This design was run with a modified .lib file in place of the original IHP SG13G2 PDK's. Gate delays, capacitances and power were changed (see the excerpt below), so these are not the results of the original IHP SG13G2. The PDK's .lef, .gds and wire RC files are unchanged.

===== config.mk =====
export PLATFORM = ihp-sg13g2
export DESIGN_NAME = sound_gen_multi_flat
export DESIGN_NICKNAME = d
export VERILOG_FILES = /design/src/rtl/sound_gen_multi_pkg.sv /design/src/rtl/sound_gen_multi_if.sv /design/src/rtl/sound_gen_multi_voice.sv /design/src/rtl/sound_gen_multi.sv /design/src/flat_wrapper.sv
export SDC_FILE = /design/constraint.sdc
export NUM_CORES = 1
export LEC_CHECK = 0
export BUFFER_PORTS_ARGS = -buffer_cell sg13g2_buf_2
export CORE_MARGIN = 20
export CORE_UTILIZATION = 30
export CTS_CLUSTER_SIZE = 8
export DETAILED_ROUTE_END_ITERATION = 7
export LIB_FILES = /design/modified/sg13g2_stdcell_typ_1p20V_25C.lib
export PLACE_DENSITY_LB_ADDON = 0.15
export SLEW_MARGIN = 15
export SYNTH_ARGS = -nofsm -noshare
export SYNTH_HDL_FRONTEND = slang
export SYNTH_SLANG_ARGS = --single-unit

===== constraint.sdc =====
create_clock -name clk -period 2.4 [get_ports clk]
set_input_delay 0 -clock clk [delete_from_list [all_inputs] [get_ports clk]]
set_output_delay 0 -clock clk [all_outputs]
set_load 0.01 [all_outputs]

===== src/rtl/sound_gen_multi_pkg.sv =====
// Shared definitions for the multi-voice sound generator: register map,
// CTRL field layout, mixer/envelope source codes, reset defaults and the noise LFSR step.
package sound_gen_multi_pkg;

    localparam logic [2:0] REG_CTRL    = 3'd0;
    localparam logic [2:0] REG_VCO_MIN = 3'd1;
    localparam logic [2:0] REG_VCO_MAX = 3'd2;
    localparam logic [2:0] REG_ATTACK  = 3'd3;
    localparam logic [2:0] REG_DECAY   = 3'd4;
    localparam logic [2:0] REG_OS_LEN  = 3'd5;

    localparam int CTRL_MIX_LSB   = 0;
    localparam int CTRL_ENV_LSB   = 3;
    localparam int CTRL_VCO_SEL   = 5;
    localparam int CTRL_VCO_PITCH = 6;

    typedef enum logic [2:0] {
        MIX_VCO       = 3'd0,
        MIX_SLF       = 3'd1,
        MIX_NOISE     = 3'd2,
        MIX_VCO_N     = 3'd3,
        MIX_SLF_N     = 3'd4,
        MIX_SLF_VCO_N = 3'd5,
        MIX_SLF_VCO   = 3'd6,
        MIX_ONE       = 3'd7
    } mix_e;

    typedef enum logic [1:0] {
        ENV_VCO     = 2'd0,
        ENV_ONE     = 2'd1,
        ENV_ONESHOT = 2'd2,
        ENV_VCO2    = 2'd3
    } envsel_e;

    localparam logic [15:0] LFSR_TAP    = 16'h54B9;
    localparam logic [6:0]  CTRL_RST    = 7'h08;
    localparam logic [15:0] VCO_MIN_RST = 16'd937;
    localparam logic [15:0] VCO_MAX_RST = 16'd9374;
    localparam logic [15:0] ATTACK_RST  = 16'd20;
    localparam logic [15:0] DECAY_RST   = 16'd1;
    localparam logic [15:0] OS_LEN_RST  = 16'd1624;

    // A zero state is re-seeded through the feedback bit so the LFSR never locks up.
    function automatic logic [15:0] lfsr_next(input logic [15:0] s);
        lfsr_next = {s[14:0], (s == 16'h0000)} ^ (s[15] ? LFSR_TAP : 16'h0000);
    endfunction

endpackage


===== src/rtl/sound_gen_multi_if.sv =====
// CPU-side register write bus plus the mixed sample stream towards the serialiser.
interface sound_gen_multi_if #(parameter int OUT_W = 16);
    logic             wr_en;
    logic [2:0]       wr_ch;
    logic [2:0]       wr_addr;
    logic [15:0]      wr_data;
    logic [OUT_W-1:0] sample_out;
    logic             sample_valid;

    modport master (output wr_en, wr_ch, wr_addr, wr_data, input sample_out, sample_valid);
    modport slave  (input wr_en, wr_ch, wr_addr, wr_data, output sample_out, sample_valid);
endinterface


===== src/rtl/sound_gen_multi_voice.sv =====
// One voice: parameter registers, SLF, VCO, noise LFSR, one-shot, attack/decay envelope and mixer.
module sound_gen_multi_voice
    import sound_gen_multi_pkg::*;
#(
    parameter int          MAG_W     = 14,
    parameter int          PIT_W     = 14,
    parameter logic [15:0] LFSR_SEED = 16'hFFFF
) (
    input  logic             clk,
    input  logic             rst_n,
    input  logic             stb_16us,
    input  logic             wr_en,
    input  logic [2:0]       wr_addr,
    input  logic [15:0]      wr_data,
    input  logic             inhibit,
    output logic [MAG_W-1:0] mag
);

    logic [6:0]       ctrl_r;
    logic [PIT_W-1:0] vco_min_r, vco_max_r, slf_ctr_r, vco_ctr_r, pitch_s;
    logic [MAG_W-1:0] attack_r, decay_r, env_r, env_next_s;
    logic [MAG_W:0]   env_sum_s;
    logic [15:0]      os_len_r, os_ctr_r, lfsr_r;
    logic [1:0]       vco_cyc_r;
    logic             slf_up_r, inh_d_r, oneshot_r, env_in_s, mix_s;
    logic             vco_s, vco2_s, noise_s;

    assign vco_s   = vco_cyc_r[0];
    assign vco2_s  = vco_cyc_r[0] & vco_cyc_r[1];
    assign noise_s = lfsr_r[15];

    // Register slice; reserved addresses fall through without effect
    always_ff @(posedge clk or negedge rst_n) begin
        if (!rst_n) begin
            ctrl_r    <= CTRL_RST;
            vco_min_r <= PIT_W'(VCO_MIN_RST);
            vco_max_r <= PIT_W'(VCO_MAX_RST);
            attack_r  <= MAG_W'(ATTACK_RST);
            decay_r   <= MAG_W'(DECAY_RST);
            os_len_r  <= OS_LEN_RST;
        end else if (wr_en) begin
            case (wr_addr)
                REG_CTRL:    ctrl_r    <= wr_data[6:0];
                REG_VCO_MIN: vco_min_r <= wr_data[PIT_W-1:0];
                REG_VCO_MAX: vco_max_r <= wr_data[PIT_W-1:0];
                REG_ATTACK:  attack_r  <= wr_data[MAG_W-1:0];
                REG_DECAY:   decay_r   <= wr_data[MAG_W-1:0];
                REG_OS_LEN:  os_len_r  <= wr_data;
                default:     ctrl_r    <= ctrl_r;
            endcase
        end
    end

    // SLF triangle between VCO_MIN and VCO_MAX; degenerate or out-of-range limits pin the counter
    always_ff @(posedge clk or negedge rst_n) begin
        if (!rst_n) begin
            slf_ctr_r <= PIT_W'(VCO_MIN_RST);
            slf_up_r  <= 1'b1;
        end else if (stb_16us) begin
            if (vco_min_r >= vco_max_r) begin
                slf_ctr_r <= vco_min_r;
                slf_up_r  <= 1'b1;
            end else if (slf_ctr_r < vco_min_r) begin
                slf_ctr_r <= vco_min_r;
                slf_up_r  <= 1'b1;
            end else if (slf_ctr_r > vco_max_r) begin
                slf_ctr_r <= vco_max_r;
                slf_up_r  <= 1'b0;
            end else if (slf_up_r && (slf_ctr_r >= vco_max_r)) begin
                slf_ctr_r <= slf_ctr_r - PIT_W'(1);
                slf_up_r  <= 1'b0;
            end else if (!slf_up_r && (slf_ctr_r <= vco_min_r)) begin
                slf_ctr_r <= slf_ctr_r + PIT_W'(1);
                slf_up_r  <= 1'b1;
            end else if (slf_up_r) begin
                slf_ctr_r <= slf_ctr_r + PIT_W'(1);
            end else begin
                slf_ctr_r <= slf_ctr_r - PIT_W'(1);
            end
        end
    end

    // Pitch source for the VCO reload
    always_comb begin
        if (ctrl_r[CTRL_VCO_SEL]) begin
            pitch_s = slf_ctr_r;
        end else if (ctrl_r[CTRL_VCO_PITCH]) begin
            pitch_s = vco_max_r;
        end else begin
            pitch_s = vco_min_r;
        end
    end

    // VCO runs every clock: half-period is pitch+1 clocks
    always_ff @(posedge clk or negedge rst_n) begin
        if (!rst_n) begin
            vco_ctr_r <= {PIT_W{1'b0}};
            vco_cyc_r <= 2'b00;
        end else if (vco_ctr_r == {PIT_W{1'b0}}) begin
            vco_ctr_r <= pitch_s;
            vco_cyc_r <= vco_cyc_r + 2'd1;
        end else begin
            vco_ctr_r <= vco_ctr_r - PIT_W'(1);
        end
    end

    // Noise LFSR advances on the slow tick
    always_ff @(posedge clk or negedge rst_n) begin
        if (!rst_n) begin
            lfsr_r <= LFSR_SEED;
        end else if (stb_16us) begin
            lfsr_r <= lfsr_next(lfsr_r);
        end
    end

    // One-shot retriggered by every inhibit release
    always_ff @(posedge clk or negedge rst_n) begin
        if (!rst_n) begin
            inh_d_r   <= 1'b0;
            os_ctr_r  <= 16'd0;
            oneshot_r <= 1'b0;
        end else begin
            inh_d_r   <= inhibit;
            oneshot_r <= (os_ctr_r != 16'd0);
            if (inh_d_r && !inhibit) begin
                os_ctr_r <= os_len_r;
            end else if (stb_16us && (os_ctr_r != 16'd0)) begin
                os_ctr_r <= os_ctr_r - 16'd1;
            end
        end
    end

    // Envelope source select, mixer and the saturating attack/decay step
    always_comb begin
        case (envsel_e'(ctrl_r[CTRL_ENV_LSB +: 2]))
            ENV_VCO:     env_in_s = vco_s;
            ENV_ONE:     env_in_s = 1'b1;
            ENV_ONESHOT: env_in_s = oneshot_r;
            ENV_VCO2:    env_in_s = vco2_s;
            default:     env_in_s = 1'b0;
        endcase
        case (mix_e'(ctrl_r[CTRL_MIX_LSB +: 3]))
            MIX_VCO:       mix_s = vco_s;
            MIX_SLF:       mix_s = slf_up_r;
            MIX_NOISE:     mix_s = noise_s;
            MIX_VCO_N:     mix_s = vco_s & noise_s;
            MIX_SLF_N:     mix_s = slf_up_r & noise_s;
            MIX_SLF_VCO_N: mix_s = slf_up_r & vco_s & noise_s;
            MIX_SLF_VCO:   mix_s = slf_up_r & vco_s;
            MIX_ONE:       mix_s = 1'b1;
            default:       mix_s = 1'b0;
        endcase
        env_sum_s = {1'b0, env_r} + {1'b0, attack_r};
        if (env_in_s) begin
            if (env_sum_s[MAG_W]) begin
                env_next_s = {MAG_W{1'b1}};
            end else begin
                env_next_s = env_sum_s[MAG_W-1:0];
            end
        end else begin
            if (env_r < decay_r) begin
                env_next_s = {MAG_W{1'b0}};
            end else begin
                env_next_s = env_r - decay_r;
            end
        end
    end

    // Envelope magnitude register
    always_ff @(posedge clk or negedge rst_n) begin
        if (!rst_n) begin
            env_r <= {MAG_W{1'b0}};
        end else if (stb_16us) begin
            env_r <= env_next_s;
        end
    end

    assign mag = (!inhibit && mix_s) ? env_r : {MAG_W{1'b0}};

endmodule


===== src/rtl/sound_gen_multi.sv =====
// NCH-voice sound generator top: write decode, voice array, saturating mix and sample register.
module sound_gen_multi
    import sound_gen_multi_pkg::*;
#(
    parameter int NCH   = 2,
    parameter int MAG_W = 14,
    parameter int OUT_W = 16,
    parameter int PIT_W = 14
) (
    input  logic              clk,
    input  logic              rst_n,
    input  logic              stb_16us,
    input  logic [NCH-1:0]    inhibit,
    sound_gen_multi_if.slave  bus
);

    localparam int SUM_W = MAG_W + $clog2(NCH);
    localparam int CMP_W = (SUM_W > OUT_W) ? SUM_W : OUT_W;
    localparam logic [CMP_W-1:0] SAT_MAX = CMP_W'({OUT_W{1'b1}});

    logic [NCH-1:0]   we_s;
    logic [MAG_W-1:0] mag_s [NCH];
    logic [SUM_W-1:0] sum_s;
    logic [CMP_W-1:0] sum_wide_s;
    logic [OUT_W-1:0] sat_s, sample_r;
    logic             valid_r;

    // Voice select; channel numbers beyond the array match nothing
    always_comb begin
        for (int v = 0; v < NCH; v++) begin
            if (bus.wr_en && (bus.wr_ch == 3'(v))) begin
                we_s[v] = 1'b1;
            end else begin
                we_s[v] = 1'b0;
            end
        end
    end

    for (genvar v = 0; v < NCH; v++) begin : g_voice
        sound_gen_multi_voice #(
            .MAG_W    (MAG_W),
            .PIT_W    (PIT_W),
            .LFSR_SEED(16'hFFFF ^ 16'(v))
        ) u_voice (
            .clk     (clk),
            .rst_n   (rst_n),
            .stb_16us(stb_16us),
            .wr_en   (we_s[v]),
            .wr_addr (bus.wr_addr),
            .wr_data (bus.wr_data),
            .inhibit (inhibit[v]),
            .mag     (mag_s[v])
        );
    end

    // Sum is wide enough never to wrap; clamp it to the output range
    always_comb begin
        sum_s = {SUM_W{1'b0}};
        for (int v = 0; v < NCH; v++) begin
            sum_s = sum_s + SUM_W'(mag_s[v]);
        end
        sum_wide_s = CMP_W'(sum_s);
        if (sum_wide_s > SAT_MAX) begin
            sat_s = SAT_MAX[OUT_W-1:0];
        end else begin
            sat_s = sum_wide_s[OUT_W-1:0];
        end
    end

    // Sample register and its one-cycle valid pulse
    always_ff @(posedge clk or negedge rst_n) begin
        if (!rst_n) begin
            sample_r <= {OUT_W{1'b0}};
            valid_r  <= 1'b0;
        end else begin
            valid_r <= stb_16us;
            if (stb_16us) begin
                sample_r <= sat_s;
            end
        end
    end

    assign bus.sample_out   = sample_r;
    assign bus.sample_valid = valid_r;

endmodule


===== src/flat_wrapper.sv =====
// flat-port wrapper written by rule: the top's interface ports become plain ports
module sound_gen_multi_flat import sound_gen_multi_pkg::*;
#(
    parameter int NCH   = 2,
    parameter int MAG_W = 14,
    parameter int OUT_W = 16,
    parameter int PIT_W = 14
)
  (clk, rst_n, stb_16us, inhibit, bus_wr_en, bus_wr_ch, bus_wr_addr, bus_wr_data, bus_sample_out, bus_sample_valid);
  sound_gen_multi_if #(.OUT_W(OUT_W)) bus_i ();
  input  logic clk;
  input  logic rst_n;
  input  logic stb_16us;
  input  logic [NCH-1:0] inhibit;
  input wire logic [$bits(bus_i.wr_en)-1:0] bus_wr_en;
  input wire logic [$bits(bus_i.wr_ch)-1:0] bus_wr_ch;
  input wire logic [$bits(bus_i.wr_addr)-1:0] bus_wr_addr;
  input wire logic [$bits(bus_i.wr_data)-1:0] bus_wr_data;
  output wire logic [$bits(bus_i.sample_out)-1:0] bus_sample_out;
  output wire logic [$bits(bus_i.sample_valid)-1:0] bus_sample_valid;
  assign bus_i.wr_en = bus_wr_en;
  assign bus_i.wr_ch = bus_wr_ch;
  assign bus_i.wr_addr = bus_wr_addr;
  assign bus_i.wr_data = bus_wr_data;
  assign bus_sample_out = bus_i.sample_out;
  assign bus_sample_valid = bus_i.sample_valid;
  sound_gen_multi #(.NCH(NCH), .MAG_W(MAG_W), .OUT_W(OUT_W), .PIT_W(PIT_W)) u_core (.clk(clk), .rst_n(rst_n), .stb_16us(stb_16us), .inhibit(inhibit), .bus(bus_i));
endmodule

===== ihp-sg13g2_excerpts/config.mk =====
# From ihp-sg13g2/config.mk (excerpt)
# A value set with ?= is a default, which the design's own settings replace.
export DONT_USE_CELLS += \
sg13g2_lgcp_1 \
sg13g2_sighold \
sg13g2_slgcp_1 \
sg13g2_dfrbp_2
export MIN_ROUTING_LAYER    ?= Metal2
export MAX_ROUTING_LAYER    ?= Metal5

===== ihp-sg13g2_excerpts/tech.lef =====
# From ihp-sg13g2/lef/sg13g2_tech.lef (excerpt)
LAYER Metal1
  TYPE ROUTING ;
  DIRECTION HORIZONTAL ;
  PITCH 0.42 ;
  WIDTH 0.16 ;
END Metal1
LAYER Metal2
  TYPE ROUTING ;
  DIRECTION VERTICAL ;
  PITCH 0.48 ;
  WIDTH 0.20 ;
END Metal2
LAYER Metal3
  TYPE ROUTING ;
  DIRECTION HORIZONTAL ;
  PITCH 0.42 ;
  WIDTH 0.20 ;
END Metal3
LAYER Metal4
  TYPE ROUTING ;
  DIRECTION VERTICAL ;
  PITCH 0.48 ;
  WIDTH 0.20 ;
END Metal4
LAYER Metal5
  TYPE ROUTING ;
  DIRECTION HORIZONTAL ;
  PITCH 0.42 ;
  WIDTH 0.20 ;
END Metal5
# From ihp-sg13g2/lef/sg13g2_stdcell.lef (excerpt)
SITE CoreSite
  CLASS CORE ;
  SIZE 0.48 BY 3.78 ;
END CoreSite

===== ihp-sg13g2_excerpts/setRC.tcl =====
# From ihp-sg13g2/setRC.tcl (excerpt)
# kohm/um and pF/um, for estimates until the routed wires are extracted.
set_layer_rc -layer Metal2 -resistance 2.53519E-03 -capacitance 1.69121E-04
set_layer_rc -layer Metal3 -resistance 1.54329E-03 -capacitance 1.82832E-04
set_layer_rc -layer Metal4 -resistance 6.31424E-04 -capacitance 1.66454E-04
set_layer_rc -layer Metal5 -resistance 6.84051E-04 -capacitance 8.57431E-05
set_wire_rc -signal -resistance 2.07259E-03 -capacitance 1.73072E-04
set_wire_rc -clock -resistance 2.48603E-03 -capacitance 1.44812E-04

===== ihp-sg13g2_excerpts/modified/cells.lib =====
/* Modified .lib (not the original IHP SG13G2 values) */
/* Excerpt of the modified library that the flow read. It holds, for a selection of cell families,
   the type with the most total area after synthesis of run 1. Some cells of the worst setup path
   after layout of run 1 are included. Delay tables are given for some arcs of that path, cut to the
   rows and columns near its slews and loads. Of an arc's conditions, only those that set its delay
   on the path are kept. Further tables are examples, with their first few index points only.
   Everything else is left out. */
/* /design/modified/sg13g2_stdcell_typ_1p20V_25C.lib (modified) */
library (sg13g2_stdcell_typ_1p20V_25C) {
  delay_model : table_lookup;
  capacitive_load_unit (1,pf);
  leakage_power_unit : "1pW";
  time_unit : "1ns";
  voltage_unit : "1V";
  nom_voltage : 1.2;
  power_lut_template (POWER_7x7ds1) {
    variable_1 : input_transition_time;
    variable_2 : total_output_net_capacitance;
  }
  lu_table_template (TIMING_DELAY_7x7ds1) {
    variable_1 : input_net_transition;
    variable_2 : total_output_net_capacitance;
  }
  power_lut_template (passive_POWER_7x1ds1) {
    variable_1 : input_transition_time;
  }
  cell (sg13g2_a21oi_1) {
    area : 9.072;
    cell_leakage_power : 85.8578;
    pin (Y) {
      direction : "output";
      function : "!((A1*A2)+B1)";
    }
    pin (A1) {
      direction : "input";
      capacitance : 0.00277281;
    }
    pin (A2) {
      direction : "input";
      capacitance : 0.00280553;
    }
    pin (B1) {
      direction : "input";
      capacitance : 0.00264803;
    }
  }
  cell (sg13g2_a22oi_1) {
    area : 10.8486;
    pin (Y) {
      direction : "output";
      function : "!((A1*A2)+(B1*B2))";
      timing () {
        related_pin : "B1";
        timing_sense : negative_unate;
        timing_type : combinational;
        when : "(A1 * !A2)";
        cell_rise (TIMING_DELAY_7x7ds1) {
          index_1 ("0.0186, 0.0966, 0.174");
          index_2 ("0.001, 0.0234, 0.039");
          values ( \
            "0.0518811, 0.172249, 0.254332", \
            "0.0797102, 0.204957, 0.287293", \
            "0.0986922, 0.236267, 0.319268" \
          );
        }
      }
    }
    pin (A1) {
      direction : "input";
      capacitance : 0.00285532;
    }
    pin (A2) {
      direction : "input";
      capacitance : 0.00284803;
    }
    pin (B1) {
      direction : "input";
      capacitance : 0.00279484;
    }
    pin (B2) {
      direction : "input";
      capacitance : 0.00277416;
    }
  }
  cell (sg13g2_and2_1) {
    area : 9.072;
    cell_leakage_power : 123.849;
    pin (X) {
      direction : "output";
      function : "(A*B)";
    }
    pin (A) {
      direction : "input";
      capacitance : 0.00231373;
    }
    pin (B) {
      direction : "input";
      capacitance : 0.00230787;
    }
  }
  cell (sg13g2_and4_1) {
    area : 14.5152;
    pin (X) {
      direction : "output";
      function : "(A*B*C*D)";
      timing () {
        related_pin : "C";
        timing_sense : positive_unate;
        timing_type : combinational;
        cell_fall (TIMING_DELAY_7x7ds1) {
          index_1 ("0.0186, 0.0966");
          index_2 ("0.001, 0.0234, 0.039");
          values ( \
            "0.0613091, 0.110543, 0.140115", \
            "0.0938456, 0.143727, 0.173407" \
          );
        }
      }
    }
    pin (A) {
      direction : "input";
      capacitance : 0.00215649;
    }
    pin (B) {
      direction : "input";
      capacitance : 0.00227117;
    }
    pin (C) {
      direction : "input";
      capacitance : 0.00226698;
    }
    pin (D) {
      direction : "input";
      capacitance : 0.00227423;
    }
  }
  cell (sg13g2_buf_1) {
    area : 7.2576;
    cell_leakage_power : 152.237;
    pin (X) {
      direction : "output";
      function : "A";
      timing () {
        related_pin : "A";
        timing_sense : positive_unate;
        timing_type : combinational;
        cell_fall (TIMING_DELAY_7x7ds1) {
          index_1 ("0.0186, 0.0966");
          index_2 ("0.039, 0.0648");
          values ( \
            "0.168473, 0.236198", \
            "0.20896, 0.276739" \
          );
        }
      }
    }
    pin (A) {
      direction : "input";
      capacitance : 0.00219549;
    }
  }
  cell (sg13g2_dfrbpq_1) {
    area : 48.9888;
    cell_leakage_power : 658.566;
    pin (Q) {
      direction : "output";
      function : "IQ";
      timing () {
        related_pin : "CLK";
        timing_sense : non_unate;
        timing_type : rising_edge;
        cell_rise (TIMING_DELAY_7x7ds1) {
          index_1 ("0.0186, 0.0966");
          index_2 ("0.0234, 0.039");
          values ( \
            "0.17946, 0.214546", \
            "0.210359, 0.245539" \
          );
        }
      }
    }
    pin (CLK) {
      direction : "input";
      capacitance : 0.00371137;
      internal_power () {
        rise_power (passive_POWER_7x1ds1) {
          index_1 ("0.0186, 0.0966");
          values ( \
            "0.0173435, 0.016737" \
          );
        }
      }
    }
    pin (D) {
      direction : "input";
      capacitance : 0.00190229;
    }
    pin (RESET_B) {
      direction : "input";
      capacitance : 0.00681612;
    }
    ff (IQ,IQN) {
      clear : "RESET_B'";
      clocked_on : "CLK";
      next_state : "D";
    }
  }
  cell (sg13g2_inv_1) {
    area : 5.4432;
    cell_leakage_power : 71.1936;
    pin (Y) {
      direction : "output";
      function : "!(A)";
      timing () {
        related_pin : "A";
        timing_sense : negative_unate;
        timing_type : combinational;
        cell_fall (TIMING_DELAY_7x7ds1) {
          index_1 ("0.0966, 0.174, 0.3294");
          index_2 ("0.0234, 0.039");
          values ( \
            "0.121385, 0.160146", \
            "0.156452, 0.202057", \
            "0.208925, 0.267757" \
          );
        }
      }
    }
    pin (A) {
      direction : "input";
      capacitance : 0.00306817;
    }
  }
  cell (sg13g2_mux2_1) {
    area : 18.144;
    cell_leakage_power : 216.778;
    pin (X) {
      direction : "output";
      function : "(!S*A0)+(S*A1)";
      timing () {
        related_pin : "A0";
        timing_sense : positive_unate;
        timing_type : combinational;
        cell_rise (TIMING_DELAY_7x7ds1) {
          index_1 ("0.0186, 0.0966, 0.174");
          index_2 ("0.001, 0.0234");
          values ( \
            "0.0824283, 0.156109", \
            "0.119481, 0.193509", \
            "0.144695, 0.219655" \
          );
        }
      }
      internal_power () {
        related_pin : "S";
        rise_power (POWER_7x7ds1) {
          index_1 ("0.0186, 0.0966, 0.174");
          index_2 ("0.001, 0.0234");
          values ( \
            "0.0100752, 0.0104977", \
            "0.00997383, 0.0103749", \
            "0.0099392, 0.0102617" \
          );
        }
      }
    }
    pin (A0) {
      direction : "input";
      capacitance : 0.00272494;
    }
    pin (A1) {
      direction : "input";
      capacitance : 0.00282692;
    }
    pin (S) {
      direction : "input";
      capacitance : 0.0049493;
    }
  }
  cell (sg13g2_nand2_1) {
    area : 7.2576;
    cell_leakage_power : 95.0574;
    pin (Y) {
      direction : "output";
      function : "!(A*B)";
    }
    pin (A) {
      direction : "input";
      capacitance : 0.00291479;
    }
    pin (B) {
      direction : "input";
      capacitance : 0.0030079;
    }
  }
  cell (sg13g2_nand3_1) {
    area : 9.072;
    pin (Y) {
      direction : "output";
      function : "!(A*B*C)";
      timing () {
        related_pin : "B";
        timing_sense : negative_unate;
        timing_type : combinational;
        cell_fall (TIMING_DELAY_7x7ds1) {
          index_1 ("0.174, 0.3294");
          index_2 ("0.001, 0.0234");
          values ( \
            "0.0839001, 0.221512", \
            "0.104002, 0.268418" \
          );
        }
      }
    }
    pin (A) {
      direction : "input";
      capacitance : 0.00290857;
    }
    pin (B) {
      direction : "input";
      capacitance : 0.00303958;
    }
    pin (C) {
      direction : "input";
      capacitance : 0.00300896;
    }
  }
  cell (sg13g2_nor2_1) {
    area : 7.2576;
    cell_leakage_power : 131.848;
    pin (Y) {
      direction : "output";
      function : "!(A+B)";
    }
    pin (A) {
      direction : "input";
      capacitance : 0.00328393;
    }
    pin (B) {
      direction : "input";
      capacitance : 0.00315258;
    }
  }
  cell (sg13g2_nor3_1) {
    area : 9.072;
    pin (Y) {
      direction : "output";
      function : "!(A+B+C)";
      timing () {
        related_pin : "B";
        timing_sense : negative_unate;
        timing_type : combinational;
        cell_fall (TIMING_DELAY_7x7ds1) {
          index_1 ("0.0966, 0.174");
          index_2 ("0.001, 0.0234, 0.039");
          values ( \
            "0.0483114, 0.107371, 0.138523", \
            "0.0621058, 0.138073, 0.17456" \
          );
        }
      }
    }
    pin (A) {
      direction : "input";
      capacitance : 0.00325186;
    }
    pin (B) {
      direction : "input";
      capacitance : 0.00326404;
    }
    pin (C) {
      direction : "input";
      capacitance : 0.00313066;
    }
  }
  cell (sg13g2_o21ai_1) {
    area : 9.072;
    cell_leakage_power : 179.829;
    pin (Y) {
      direction : "output";
      function : "!((A1+A2)*B1)";
      timing () {
        related_pin : "A1";
        timing_sense : negative_unate;
        timing_type : combinational;
        cell_rise (TIMING_DELAY_7x7ds1) {
          index_1 ("0.0186, 0.0966, 0.174");
          index_2 ("0.001, 0.0234");
          values ( \
            "0.0541416, 0.181138", \
            "0.0772321, 0.207386", \
            "0.092246, 0.22985" \
          );
        }
      }
      internal_power () {
        related_pin : "B1";
        rise_power (POWER_7x7ds1) {
          index_1 ("0.0186, 0.0966");
          index_2 ("0.001, 0.0234, 0.039");
          values ( \
            "0.00284813, 0.00371182, 0.003699", \
            "0.0025902, 0.00331488, 0.00338042" \
          );
        }
      }
    }
    pin (A1) {
      direction : "input";
      capacitance : 0.00337155;
    }
    pin (A2) {
      direction : "input";
      capacitance : 0.0033406;
    }
    pin (B1) {
      direction : "input";
      capacitance : 0.00320963;
    }
  }
  cell (sg13g2_or2_1) {
    area : 9.072;
    cell_leakage_power : 140.172;
    pin (X) {
      direction : "output";
      function : "(A+B)";
      timing () {
        related_pin : "A";
        timing_sense : positive_unate;
        timing_type : combinational;
        cell_rise (TIMING_DELAY_7x7ds1) {
          index_1 ("0.0186, 0.0966");
          index_2 ("0.001, 0.0234, 0.039");
          values ( \
            "0.042275, 0.0917557, 0.124331", \
            "0.0701478, 0.120021, 0.152636" \
          );
        }
      }
    }
    pin (A) {
      direction : "input";
      capacitance : 0.00269094;
    }
    pin (B) {
      direction : "input";
      capacitance : 0.00250386;
    }
  }
  cell (sg13g2_tielo) {
    area : 7.2576;
    cell_leakage_power : 54.9556;
    pin (L_LO) {
      direction : "output";
      function : "0";
    }
  }
  cell (sg13g2_xnor2_1) {
    area : 14.5152;
    cell_leakage_power : 245.406;
    pin (Y) {
      direction : "output";
      function : "!(A^B)";
      timing () {
        related_pin : "A";
        timing_sense : non_unate;
        timing_type : combinational;
        cell_rise (TIMING_DELAY_7x7ds1) {
          index_1 ("0.0186, 0.0966");
          index_2 ("0.001, 0.0234");
          values ( \
            "0.0348135, 0.119306", \
            "0.0524402, 0.139893" \
          );
        }
      }
    }
    pin (A) {
      direction : "input";
      capacitance : 0.0053407;
    }
    pin (B) {
      direction : "input";
      capacitance : 0.00483389;
    }
  }
}

# results with the modified .lib
[Use of the excerpt's cells after synthesis of run 1]
Cells by type
  dfrbpq_1: count 332, area 16264.3 um^2
  mux2_1: count 180, area 3265.9 um^2
  o21ai_1: count 298, area 2703.5 um^2
  nand2_1: count 277, area 2010.4 um^2
  xnor2_1: count 117, area 1698.3 um^2
  a21oi_1: count 183, area 1660.2 um^2
  buf_1: count 207, area 1502.3 um^2
  nor2_1: count 207, area 1502.3 um^2
  a22oi_1: count 58, area 629.2 um^2
  inv_1: count 113, area 615.1 um^2
  nor3_1: count 66, area 598.8 um^2
  nand3_1: count 61, area 553.4 um^2
  and2_1: count 44, area 399.2 um^2
  or2_1: count 22, area 199.6 um^2
  and4_1: count 9, area 130.6 um^2
  tielo: count 1, area 7.3 um^2
  types not in the excerpt (24): count 576, area 6802.2 um^2
  all cells: count 2751, area 40542.4 um^2

[Cell delays on the worst setup path of the routed design of run 1]
Loads are pin plus wire capacitance. Wire resistance can move a delay away from a plain table lookup.
Launch
  kind: register -> register
  clock arrival at the launching flip-flop: 0.3575 ns
Arc by arc
  dfrbpq_1: pins CLK to Q, edges rise to rise, input wire delay 0.0000 ns, input slew 0.0317 ns, fanout 7, load 0.0323 pF, cell delay 0.2045 ns, output arrival 0.5619 ns
  inv_1: pins A to Y, edges rise to fall, input wire delay 0.0003 ns, input slew 0.1105 ns, fanout 5, load 0.0278 pF, cell delay 0.1389 ns, output arrival 0.7011 ns
  a221oi_1: pins A1 to Y, edges fall to rise, input wire delay 0.0002 ns, input slew 0.1062 ns, fanout 4, load 0.0189 pF, cell delay 0.2731 ns, output arrival 0.9744 ns
  nand2b_1: pins A_N to Y, edges rise to rise, input wire delay 0.0002 ns, input slew 0.2658 ns, fanout 3, load 0.0166 pF, cell delay 0.1489 ns, output arrival 1.1236 ns
  a221oi_1: pins A2 to Y, edges rise to fall, input wire delay 0.0002 ns, input slew 0.0762 ns, fanout 2, load 0.0133 pF, cell delay 0.1240 ns, output arrival 1.2479 ns
  nor3_2: pins A to Y, edges fall to rise, input wire delay 0.0002 ns, input slew 0.1200 ns, fanout 5, load 0.0330 pF, cell delay 0.2129 ns, output arrival 1.4611 ns
  nand3_1: pins B to Y, edges rise to fall, input wire delay 0.0009 ns, input slew 0.2056 ns, fanout 1, load 0.0052 pF, cell delay 0.1148 ns, output arrival 1.5768 ns
  and4_1: pins C to X, edges fall to fall, input wire delay 0.0000 ns, input slew 0.0757 ns, fanout 3, load 0.0196 pF, cell delay 0.1263 ns, output arrival 1.7031 ns
  a21oi_2: pins A1 to Y, edges fall to rise, input wire delay 0.0002 ns, input slew 0.0612 ns, fanout 5, load 0.0248 pF, cell delay 0.1171 ns, output arrival 1.8205 ns
  nand2_2: pins B to Y, edges rise to fall, input wire delay 0.0004 ns, input slew 0.1191 ns, fanout 5, load 0.0246 pF, cell delay 0.1061 ns, output arrival 1.9271 ns
  buf_1: pins A to X, edges fall to fall, input wire delay 0.0001 ns, input slew 0.0863 ns, fanout 7, load 0.0395 pF, cell delay 0.2043 ns, output arrival 2.1315 ns
  nor3_1: pins B to Y, edges fall to rise, input wire delay 0.0006 ns, input slew 0.1505 ns, fanout 1, load 0.0051 pF, cell delay 0.1270 ns, output arrival 2.2590 ns
  nor3_1: pins B to Y, edges rise to fall, input wire delay 0.0000 ns, input slew 0.0978 ns, fanout 1, load 0.0045 pF, cell delay 0.0577 ns, output arrival 2.3168 ns
  a22oi_1: pins B1 to Y, edges fall to rise, input wire delay 0.0000 ns, input slew 0.0362 ns, fanout 1, load 0.0032 pF, cell delay 0.0699 ns, output arrival 2.3868 ns
At the end point
  data arrival time: 2.3868 ns
  required time: 2.6425 ns
  setup slack: 0.2557 ns

# results with the modified .lib
==> out/summary.txt, run 1 <==
Sum Neg Setup Slack: 0 ns
Gr ovfl total: 0
Unique masters post-synth: 40
Pwr Total: 0.02966 W
Arrival time worst endpoint: 2.39 ns
Register area share after synthesis: 40.12%
FILL cells: 8769
Largest net degree at the start of global routing: 9
Mapped Nets: 2779
CP required: 2.64 ns
DRT Metal2 WL: 45.14 mm
Wire length on Metal4: 1.832 mm
Leakage power total: 5749 nW
Number of global-route vias before repair: 18.88k
Outcome: completed
Worst Setup Start Kind: register
Largest area contributor in the netlist: dfrbpq_1
Reg power frac: 52.6%
Synth-to-layout area growth: 5.182%
Clock sink count: 332
Detail Route Metal3 WL: 42.68 mm
PortBufs: 43
CTS Root Cell: buf_16
Post-DRT Antenna Nets: 0
N_taps: 0
Post-CTS setup buffer count: 0
CP cell instances: inv_1, a221oi_1, nand2b_1, a221oi_1, nor3_2, nand3_1, and4_1, a21oi_2, nand2_2, buf_1, nor3_1, nor3_1, a22oi_1
Placed insts: 2697
Final slew viol count: 0
First-pass GRT wire length: 135.4 mm
Initial antenna violation count: 0
# diodes: 0
RSZ-0062 raised after global routing: no
1st-pass router iterations: 5
Iteration-0 DRC Markers: 849
Layout Cells excl Fill: 2774
Clock Tree Buf Depth: 3
Height of the die: 407.6 µm
Post-DP HPWL: 70.67 mm
Achievable frequency: 466.4 MHz
H-tree lvl count: 3
Die footprint: 0.1662 mm²
Worst-path fanout max: 7
Post-route minimum period: 2.144 ns
Starting Density: 30.43%
Synth Flop Type: dfrbpq_1
TritonCTS Buffers: 51
Combinational share of power: 27.4%
Power Dens Cells: 695.4 mW/mm²
Hold Vio Cnt, Final: 0
Slew HR: 71.90%
Crit Path Class: reg2reg
Clk_skew: 0.02033 ns
CTS tree: done
Setup crit end kind: register
# nets final: 2797
Avg Inst Size Synth: 14.74 µm²
Area share of the largest cell type after synthesis: 40.12%
Area of the core: 0.1333 mm²
Max Cap Violations: 0
Worst slew pin tran: 0.7046 ns
Share of cells above drive strength 1: 6.020%
Fin crit share: 89.34%
Final WL: 89.66 mm
Syn Inst Count: 2751
Vias: 18.50k
Register Area: 0.01626 mm²
NetSw: 0.007013 W
Residual DRC: 0
CP delay by family, top: simple AND/OR/NAND/NOR gates
Pins over their fanout limit: 0
Cell Area, Synth: 0.04054 mm²
Multi-input logic area: 0.02051 mm²
Synth Register Bits: 332
CP peak stage delay: 0.27 ns
GPL Wtd Cong: 0.4614
IO Pins: 45
Power Internal: 0.02264 W
Leading post-synthesis cells by cell area: dfrbpq_1, mux2_1, o21ai_1, nand2_1, xnor2_1
Clk slew on worst S/H paths: 0.03 ns
GR Util All Layers: 6.919%
Switching Fraction: 23.65%
Min-delay worst type: in2reg
Final setup fails: 0
Die W: 407.6 µm
Drt via density: 6.668
Clk pwr share: 20.0%
Peak supply drop: 29.09 mV
Wire per inst: 32.32 µm
Worst skew pair latency: 0.36 ns
Worst Path Buf+Inv: 2
Row count: 96
Crit-path slowest cell: a221oi_1
Ys Warns: 1
## through the flow
stage | hold WS [ns] | instance area [µm²] | util [%] | worst slack, ns
after floorplan | 0.02611 | 40540 | - | 0.5772
after global placement | 0.1389 | 39700 | 29.80 | 0.2889
after detailed placement | 0.1418 | 39700 | 29.80 | 0.2512
after CTS | 0.0006158 | 42650 | 32.00 | 0.2355
after global routing | 0.01801 | 42650 | 32.00 | 0.05662
final | 0.05209 | 42650 | 32.00 | 0.2557
## worst paths after layout
path / depth (start not counted) / end / start / slack [ns]
worst min-delay path: 4 / u_core.g_voice[0].u_voice.decay_r[7]$_DFFE_PN0P_ / bus_wr_addr[0] / 0.05
worst min register to register: 1 / u_core.g_voice[0].u_voice.vco_cyc_r[1]$_DFFE_PN0P_ / u_core.g_voice[0].u_voice.vco_cyc_r[1]$_DFFE_PN0P_ / 0.21
min in group asynchronous: 2 / u_core.g_voice[1].u_voice.attack_r[6]$_DFFE_PN0P_ / rst_n / 0.16
worst max-delay path: 13 / u_core.g_voice[0].u_voice.env_r[5]$_DFFE_PN0P_ / u_core.g_voice[0].u_voice.env_r[2]$_DFFE_PN0P_ / 0.26
max in group asynchronous: 4 / u_core.g_voice[1].u_voice.lfsr_r[12]$_DFFE_PN1P_ / rst_n / 1.50
worst max register to register: 13 / u_core.g_voice[0].u_voice.env_r[5]$_DFFE_PN0P_ / u_core.g_voice[0].u_voice.env_r[2]$_DFFE_PN0P_ / 0.26
## registers in the layout (all words and copies together) (netlist names), 15 cells and up
name                              count
u_core.g_voice.u_voice.vco_min_r     28
u_core.g_voice.u_voice.decay_r       28
u_core.g_voice.u_voice.env_r         28
u_core.g_voice.u_voice.slf_ctr_r     28
u_core.g_voice.u_voice.lfsr_r        32
u_core.bus.sample_out                15
u_core.g_voice.u_voice.attack_r      28
u_core.g_voice.u_voice.os_ctr_r      32
u_core.g_voice.u_voice.vco_ctr_r     28
u_core.g_voice.u_voice.vco_max_r     28
u_core.g_voice.u_voice.os_len_r      32
## final cells by class
class / instances / share of cell area (%)
Timing Repair Buffer: 308 / 6.012
Inverter: 119 / 1.570
Sequential cell: 332 / 38.14
Tie cell: 1 / 0.01702
Multi-Input combinational cell: 1956 / 48.09
Clock buffer: 58 / 6.169
## placed cells by master, fill, tap and decap left out, types with 15 or more instances in the layout
master / n
nor2b_1: 63
nor2_1: 207
a21o_1: 41
and2_1: 44
dlygate4sd3_1: 19
nand2_1: 277
mux2_1: 180
o21ai_1: 298
xnor2_1: 117
xor2_1: 56
buf_2: 60
and3_1: 15
inv_1: 113
nor3_1: 66
nand2b_1: 81
a221oi_1: 43
or2_1: 22
a21oi_1: 183
buf_16: 58
nor4_1: 25
nand4_1: 27
dfrbpq_1: 332
a22oi_1: 58
a21oi_2: 15
nand3_1: 61
nand3b_1: 21
buf_1: 225
## worst register-to-register path, stage delays in order (launching register included)
cell	delay (ns)
dfrbpq_1	0.20
inv_1	0.14
a221oi_1	0.27
nand2b_1	0.15
a221oi_1	0.12
nor3_2	0.21
nand3_1	0.12
and4_1	0.13
a21oi_2	0.12
nand2_2	0.11
buf_1	0.20
nor3_1	0.13
nor3_1	0.06
a22oi_1	0.07
## metal layers
layer	track usage (%)	vias to the layer above	part of all wire (%)
Metal5	0	-	0
Metal4	0.08579	0	2.0
Metal3	12.08	311	48
Metal2	15.84	8638	50
Metal1	-	9547	-
## cell usage after synthesis, types with 63 or more instances
| master | count |
|---|---|
| dfrbpq_1 | 332 |
| buf_1 | 207 |
| xnor2_1 | 117 |
| nor2b_1 | 63 |
| nor3_1 | 66 |
| nor2_1 | 207 |
| a21oi_1 | 183 |
| buf_2 | 96 |
| nand2_1 | 277 |
| nand2b_1 | 81 |
| mux2_1 | 180 |
| inv_1 | 113 |
| o21ai_1 | 298 |
## repair_timing
item	4_1_cts	5_1_grt
gates resized for setup	0	0
setup endpoints to repair	0	0
hold endpoints to repair	65	0
hold buffers	19	0
## power groups by stage
| stage | registers [W] | clock network [W] | logic (W) |
|---|---|---|---|
| floorplan | 0.0150 | 0 | 0.00735 |
| global placement | 0.0157 | 0 | 0.00802 |
| detailed placement | 0.0157 | 0 | 0.00805 |
| CTS | 0.0156 | 0.00600 | 0.00812 |
| global route | 0.0158 | 0.00621 | 0.00891 |
| finish | 0.0156 | 0.00592 | 0.00813 |
## logic make-up after synthesis
logic type                share of synthesized area [%]
and+or+nand+nor                                   20.66
DFF                                               40.12
other                                           0.01790
muxes                                             8.056
AOI/OAI and AO/OA                                 15.68
xor gates and xnor gates                          6.194
buffers and inverters                             9.282
(Power assumes the default switching activity.)
==> inputs of run 2 (changes only) <==
--- a/config.mk
+++ b/config.mk
@@ -5,13 +5,13 @@
 export SDC_FILE = /design/constraint.sdc
 export NUM_CORES = 1
 export LEC_CHECK = 0
-export BUFFER_PORTS_ARGS = -buffer_cell sg13g2_buf_2
 export CORE_MARGIN = 20
 export CORE_UTILIZATION = 30
 export CTS_CLUSTER_SIZE = 8
 export DETAILED_ROUTE_END_ITERATION = 7
+export DONT_BUFFER_PORTS = 1
 export LIB_FILES = /design/modified/sg13g2_stdcell_typ_1p20V_25C.lib
-export PLACE_DENSITY_LB_ADDON = 0.15
+export SKIP_CTS_REPAIR_TIMING = 1
 export SLEW_MARGIN = 15
 export SYNTH_ARGS = -nofsm -noshare
 export SYNTH_HDL_FRONTEND = slang
# results with the modified .lib
==> run 2 against run 1 <==
Compared with the run above: the run now ends with max-fanout violations unresolved; largest cell class unchanged; sequential power barely moved; first-iteration DRC count rose by 41%; combinational power fell by 3.2%; non-clock buffer count fell by 118.
==> out/summary.txt, run 2 (synthesis results as in run 1) <==
Number of global-route vias before repair: 17.52k
R2r startpoint: u_core.g_voice[1].u_voice.vco_min_r[12]$_DFFE_PN0P_
Clock sink count: 332
N_taps: 0
Initial antenna violation count: 7
Setup crit end kind: register
Placed insts: 2554
TritonCTS Buffers: 51
CP required: 2.64 ns
Post-route minimum period: 2.154 ns
Area of the core: 0.1333 mm²
Reg2Reg Depth: 13
Min-delay worst type: in2reg
1st-pass router iterations: 5
GPL Wtd Cong: 0.4827
Biggest regs: u_core.g_voice.u_voice.lfsr_r: 32 flops, u_core.g_voice.u_voice.os_ctr_r: 32 flops, u_core.g_voice.u_voice.os_len_r: 32 flops
Layout Cells excl Fill: 2660
RSZ-0062 raised after global routing: no
RR Endpoint: u_core.g_voice[1].u_voice.slf_ctr_r[7]$_DFFE_PN1P_
Wire per inst: 31.45 µm
Leakage power total: 5790 nW
Worst Hold Launch: bus_wr_ch[2]
Final WL: 83.65 mm
Post-DP HPWL: 55.91 mm
Die W: 407.6 µm
Min-Delay Endpoint: u_core.g_voice[1].u_voice.os_len_r[7]$_DFFE_PN0P_
Sum Neg Setup Slack: 0 ns
Fin crit share: 89.76%
Commonest non-fill, non-tap cell in the layout: dfrbpq_1
Worst-path fanout max: 8
Height of the die: 407.6 µm
Final setup fails: 0
Worst slew pin tran: 1.332 ns
Clk_skew: 0.01250 ns
GR Util All Layers: 6.041%
Clk slew on worst S/H paths: 0.03 ns
Iteration-0 DRC Markers: 1199
Share of cells above drive strength 1: 4.179%
Final Cell Area: 0.04201 mm²
Vias: 18.20k
Max Cap Violations: 0
Outcome: complete, but fails checks
# nets final: 2679
PortBufs: 0
CTS tree: done
Largest net degree at the start of global routing: 333
Worst skew pair latency: 0.35 ns
Flop-to-flop setup slack: 0.25 ns
H-tree lvl count: 3
Starting Density: 30.43%
IO Pins: 45
Gr ovfl total: 0
Peak supply drop: 31.02 mV
Final slew viol count: 0
Achievable frequency: 464.2 MHz
Hold Path Depth: 4
Clock Tree Buf Depth: 3
Power Dens Cells: 699.8 mW/mm²
Failing checks: max-fanout violations
Die footprint: 0.1662 mm²
Dpl cell area: 0.03854 mm²
Most frequent cells in the layout: dfrbpq_1, o21ai_1, nand2_1
First-pass GRT wire length: 120.8 mm
CTS Root Cell: buf_16
Row count: 96
Post-DRT Antenna Nets: 0
Pins over their fanout limit: 22
Residual DRC: 0
Arrival time worst endpoint: 2.40 ns
Slew HR: 46.86%
Worst setup startpoint: u_core.g_voice[1].u_voice.vco_min_r[12]$_DFFE_PN0P_
Crit Path Class: reg2reg
Drt via density: 6.843
Worst Setup Start Kind: register
Hold Vio Cnt, Final: 0
Synth-to-layout area growth: 3.611%
==> run 2: report_power, final <==
group	internal, W	switching [W]
clock network	0.00393	0.00195
logic	0.00408	0.00379
registers	0.0146	0.00108
==> run 2: how the worst max path moves through the flow <==
stage | endpoint | slack [ns] | depth (start not counted)
after CTS | u_core.g_voice[0].u_voice.env_r[11]$_DFFE_PN0P_ | 0.26 | 13
final | u_core.g_voice[1].u_voice.slf_ctr_r[7]$_DFFE_PN1P_ | 0.25 | 13
after floorplan | u_core.g_voice[1].u_voice.slf_ctr_r[3]$_DFFE_PN1P_ | 0.58 | 15
after detailed placement | u_core.g_voice[0].u_voice.env_r[2]$_DFFE_PN0P_ | 0.28 | 14
after global routing | u_core.g_voice[0].u_voice.env_r[11]$_DFFE_PN0P_ | 0.02 | 13
after global placement | u_core.g_voice[0].u_voice.env_r[5]$_DFFE_PN0P_ | 0.32 | 14
==> run 2: metrics by stage <==
stage / setup slack (ns) / total power, W / util (%) / hold WS, ns
2_1_floorplan: 0.5772 / 0.02234 / - / 0.02611
3_3_place_gp: 0.3204 / 0.02320 / 28.93 / 0.03211
3_5_place_dp: 0.2812 / 0.02329 / 28.93 / 0.03222
4_1_cts: 0.2580 / 0.02915 / 30.90 / -0.3627
5_1_grt: 0.02480 / 0.03058 / 31.53 / 0.007252
6_report: 0.2457 / 0.02940 / 31.53 / 0.02427
==> run 2: cell type report <==
class                           count  area [µm²]
Antenna cell                        4       21.77
Clock buffer                       58        2631
Fill cell                        8730       91240
Inverter                          119       669.5
Multi-Input combinational cell   1956       20510
Sequential cell                   332       16260
Tie cell                            1       7.258
Timing Repair Buffer              190        1905
==> run 2: metal layers <==
metal	up-vias	part of all wire, %	wire [µm]	track usage (%)
Metal1	9305	-	-	-
Metal2	8507	50	42100	14.09
Metal3	380	47	38960	10.38
Metal4	10	3.0	2494	0.03028
Metal5	-	0.11	89	0
==> run 2: worst max-delay path, cell delays in order (launching register included) <==
cell      delay, ns
dfrbpq_1       0.19
nor2b_1        0.09
nor4_2         0.14
nand4_1        0.19
or4_1          0.19
and2_1         0.07
and2_1         0.06
a221oi_1       0.24
buf_1          0.31
nor2_1         0.13
mux2_1         0.16
a221oi_1       0.04
mux2_1         0.17
o21ai_1        0.06
==> inputs of run 3 (changes only) <==
--- a/config.mk
+++ b/config.mk
@@ -5,6 +5,7 @@
 export SDC_FILE = /design/constraint.sdc
 export NUM_CORES = 1
 export LEC_CHECK = 0
+export CORE_ASPECT_RATIO = 1.75
 export CORE_MARGIN = 20
 export CORE_UTILIZATION = 30
 export CTS_CLUSTER_SIZE = 8
# results with the modified .lib
==> run 3 against run 2 <==
Compared with the run above: the run ends with negative hold slack, max-fanout violations unresolved; utilization up 0.27 points; critical endpoint is now u_core.g_voice[1].u_voice.slf_ctr_r[5]$_DFFE_PN1P_; largest cell class unchanged; global-route usage up 0.58 points; total power up 0.49%; sequential share of layout area down 0.32 points; register-to-register slack worse by 0.12 ns; wire length up 6.8%; die area up 0.70%; hold slack worse by 0.070 ns; via count up 5.7%.
==> out/summary.txt, run 3 (synthesis results as in run 1) <==
Outcome: complete, but fails checks
Failing checks: negative hold slack, max-fanout violations
IO Pins: 45
CTS tree: done
Clk_skew: 0.01348 ns
TritonCTS Buffers: 51
Post-DRT Antenna Nets: 0
CP delay by family, top: simple AND/OR/NAND/NOR gates
GPL Wtd Cong: 0.5261
Detail Route Metal3 WL: 30.93 mm
Placed insts: 2624
Area of the core: 0.1332 mm²
Clock Tree Buf Depth: 3
Power Dens Cells: 697.5 mW/mm²
Worst skew pair latency: 0.35 ns
Max Cap Violations: 0
Power Internal: 0.02258 W
Achievable frequency: 440.2 MHz
N_taps: 0
Slew HR: 69.63%
Min-delay worst type: in2reg
Peak supply drop: 17.58 mV
Worst Path Buf+Inv: 1
NetSw: 0.006954 W
Crit Path Class: reg2reg
Biggest regs: u_core.g_voice.u_voice.lfsr_r: 32 flops, u_core.g_voice.u_voice.os_ctr_r: 32 flops, u_core.g_voice.u_voice.os_len_r: 32 flops
PortBufs: 0
Die W: 317.9 µm
Vias: 19.24k
Switching Fraction: 23.54%
Commonest non-fill, non-tap cell in the layout: dfrbpq_1
CTS Root Cell: buf_16
FILL cells: 8755
Leakage power total: 5759 nW
Max layer used: Metal5
Post-route minimum period: 2.272 ns
Row count: 127
Fin crit share: 94.66%
Drt via density: 7.068
Final setup fails: 0
Number of global-route vias before repair: 17.37k
1st-pass router iterations: 5
CP cell instances: nor2b_1, nor4_2, nand4_1, or4_1, and2_1, and2_1, a221oi_1, buf_2, nand3b_1, nor3_1, or4_1, mux2_1, mux2_1
Initial antenna violation count: 5
Iteration-0 DRC Markers: 1350
Combinational share of power: 27.0%
Clk slew on worst S/H paths: 0.03 ns
First-pass GRT wire length: 128.9 mm
Wire per inst: 32.81 µm
Worst-path fanout max: 8
Clk pwr share: 20.0%
Largest net degree at the start of global routing: 128
Setup crit end kind: register
Final Cell Area: 0.04235 mm²
# nets final: 2742
Crit-path slowest cell: a221oi_1
Layout Cells excl Fill: 2722
GR Util All Layers: 6.618%
RSZ-0062 raised after global routing: no
Most frequent cells in the layout: dfrbpq_1, o21ai_1, nand2_1
Share of cells above drive strength 1: 4.340%
Height of the die: 526.3 µm
Reg power frac: 53.0%
Hold WS: -0.04536 ns
Pins over their fanout limit: 18
CP required: 2.66 ns
Arrival time worst endpoint: 2.53 ns
Final WL: 89.32 mm
DRT Metal2 WL: 50.02 mm
Post-DP HPWL: 65.86 mm
Dpl cell area: 0.03906 mm²
Die footprint: 0.1673 mm²
Residual DRC: 0
Starting Density: 30.44%
Sum Neg Setup Slack: 0 ns
Final slew viol count: 0
Hold Vio Cnt, Final: 22
Worst slew pin tran: 0.7615 ns
H-tree lvl count: 3
Synth-to-layout area growth: 4.462%
Wire length on Metal4: 8.284 mm
Worst Setup Start Kind: register
Gr ovfl total: 0
Clock sink count: 332
CP peak stage delay: 0.34 ns
run 3: per-stage QoR:
| stage | setup WS [ns] | utilization (%) | total power (W) |
|---|---|---|---|
| 3_5_place_dp | 0.1541 | 29.33 | 0.02351 |
| 6_report | 0.1283 | 31.80 | 0.02954 |
| 4_1_cts | 0.1512 | 31.30 | 0.02940 |
| 3_3_place_gp | 0.2080 | 29.33 | 0.02341 |
| 5_1_grt | 0.006004 | 31.79 | 0.03067 |
| 2_1_floorplan | 0.5772 | - | 0.02234 |
run 3: path summary, 6_finish.rpt:
kind	from	end	slack (ns)	depth (start not counted)
max reg2reg	u_core.g_voice[1].u_voice.vco_min_r[12]$_DFFE_PN0P_	u_core.g_voice[1].u_voice.slf_ctr_r[5]$_DFFE_PN1P_	0.13	13
max in group asynchronous	rst_n	u_core.g_voice[1].u_voice.os_len_r[14]$_DFFE_PN0P_	0.89	7
min	stb_16us	u_core.g_voice[1].u_voice.lfsr_r[9]$_DFFE_PN1P_	-0.05	2
min in group asynchronous	rst_n	u_core.g_voice[1].u_voice.vco_ctr_r[4]$_DFF_PN0_	0.26	3
min reg2reg	u_core.g_voice[1].u_voice.vco_cyc_r[1]$_DFFE_PN0P_	u_core.g_voice[1].u_voice.vco_cyc_r[1]$_DFFE_PN0P_	0.22	1
max	u_core.g_voice[1].u_voice.vco_min_r[12]$_DFFE_PN0P_	u_core.g_voice[1].u_voice.slf_ctr_r[5]$_DFFE_PN1P_	0.13	13
run 3: power by group through the flow:
stage / Clock [W] / Combinational, W / Sequential (W)
2_1_floorplan: 0 / 0.00735 / 0.0150
3_3_place_gp: 0 / 0.00765 / 0.0158
3_5_place_dp: 0 / 0.00773 / 0.0158
4_1_cts: 0.00595 / 0.00778 / 0.0157
5_1_grt: 0.00615 / 0.00869 / 0.0158
6_report: 0.00591 / 0.00798 / 0.0156
run 3: cell type report:
cell class                      count  area, µm²  share of cell area, %
Timing Repair Buffer              253       2255                  5.325
Antenna cell                        3      16.33                0.03856
Tie cell                            1      7.258                0.01714
Multi-Input combinational cell   1956      20510                  48.43
Clock buffer                       58       2631                  6.212
Inverter                          119      669.5                  1.581
Sequential cell                   332      16260                  38.40
run 3: routing by layer:
metal / up-vias / global-route usage (%)
Metal2: 8928 / 18.84
Metal5: - / 0
Metal3: 855 / 7.992
Metal4: 10 / 0.8373
Metal1: 9445 / -
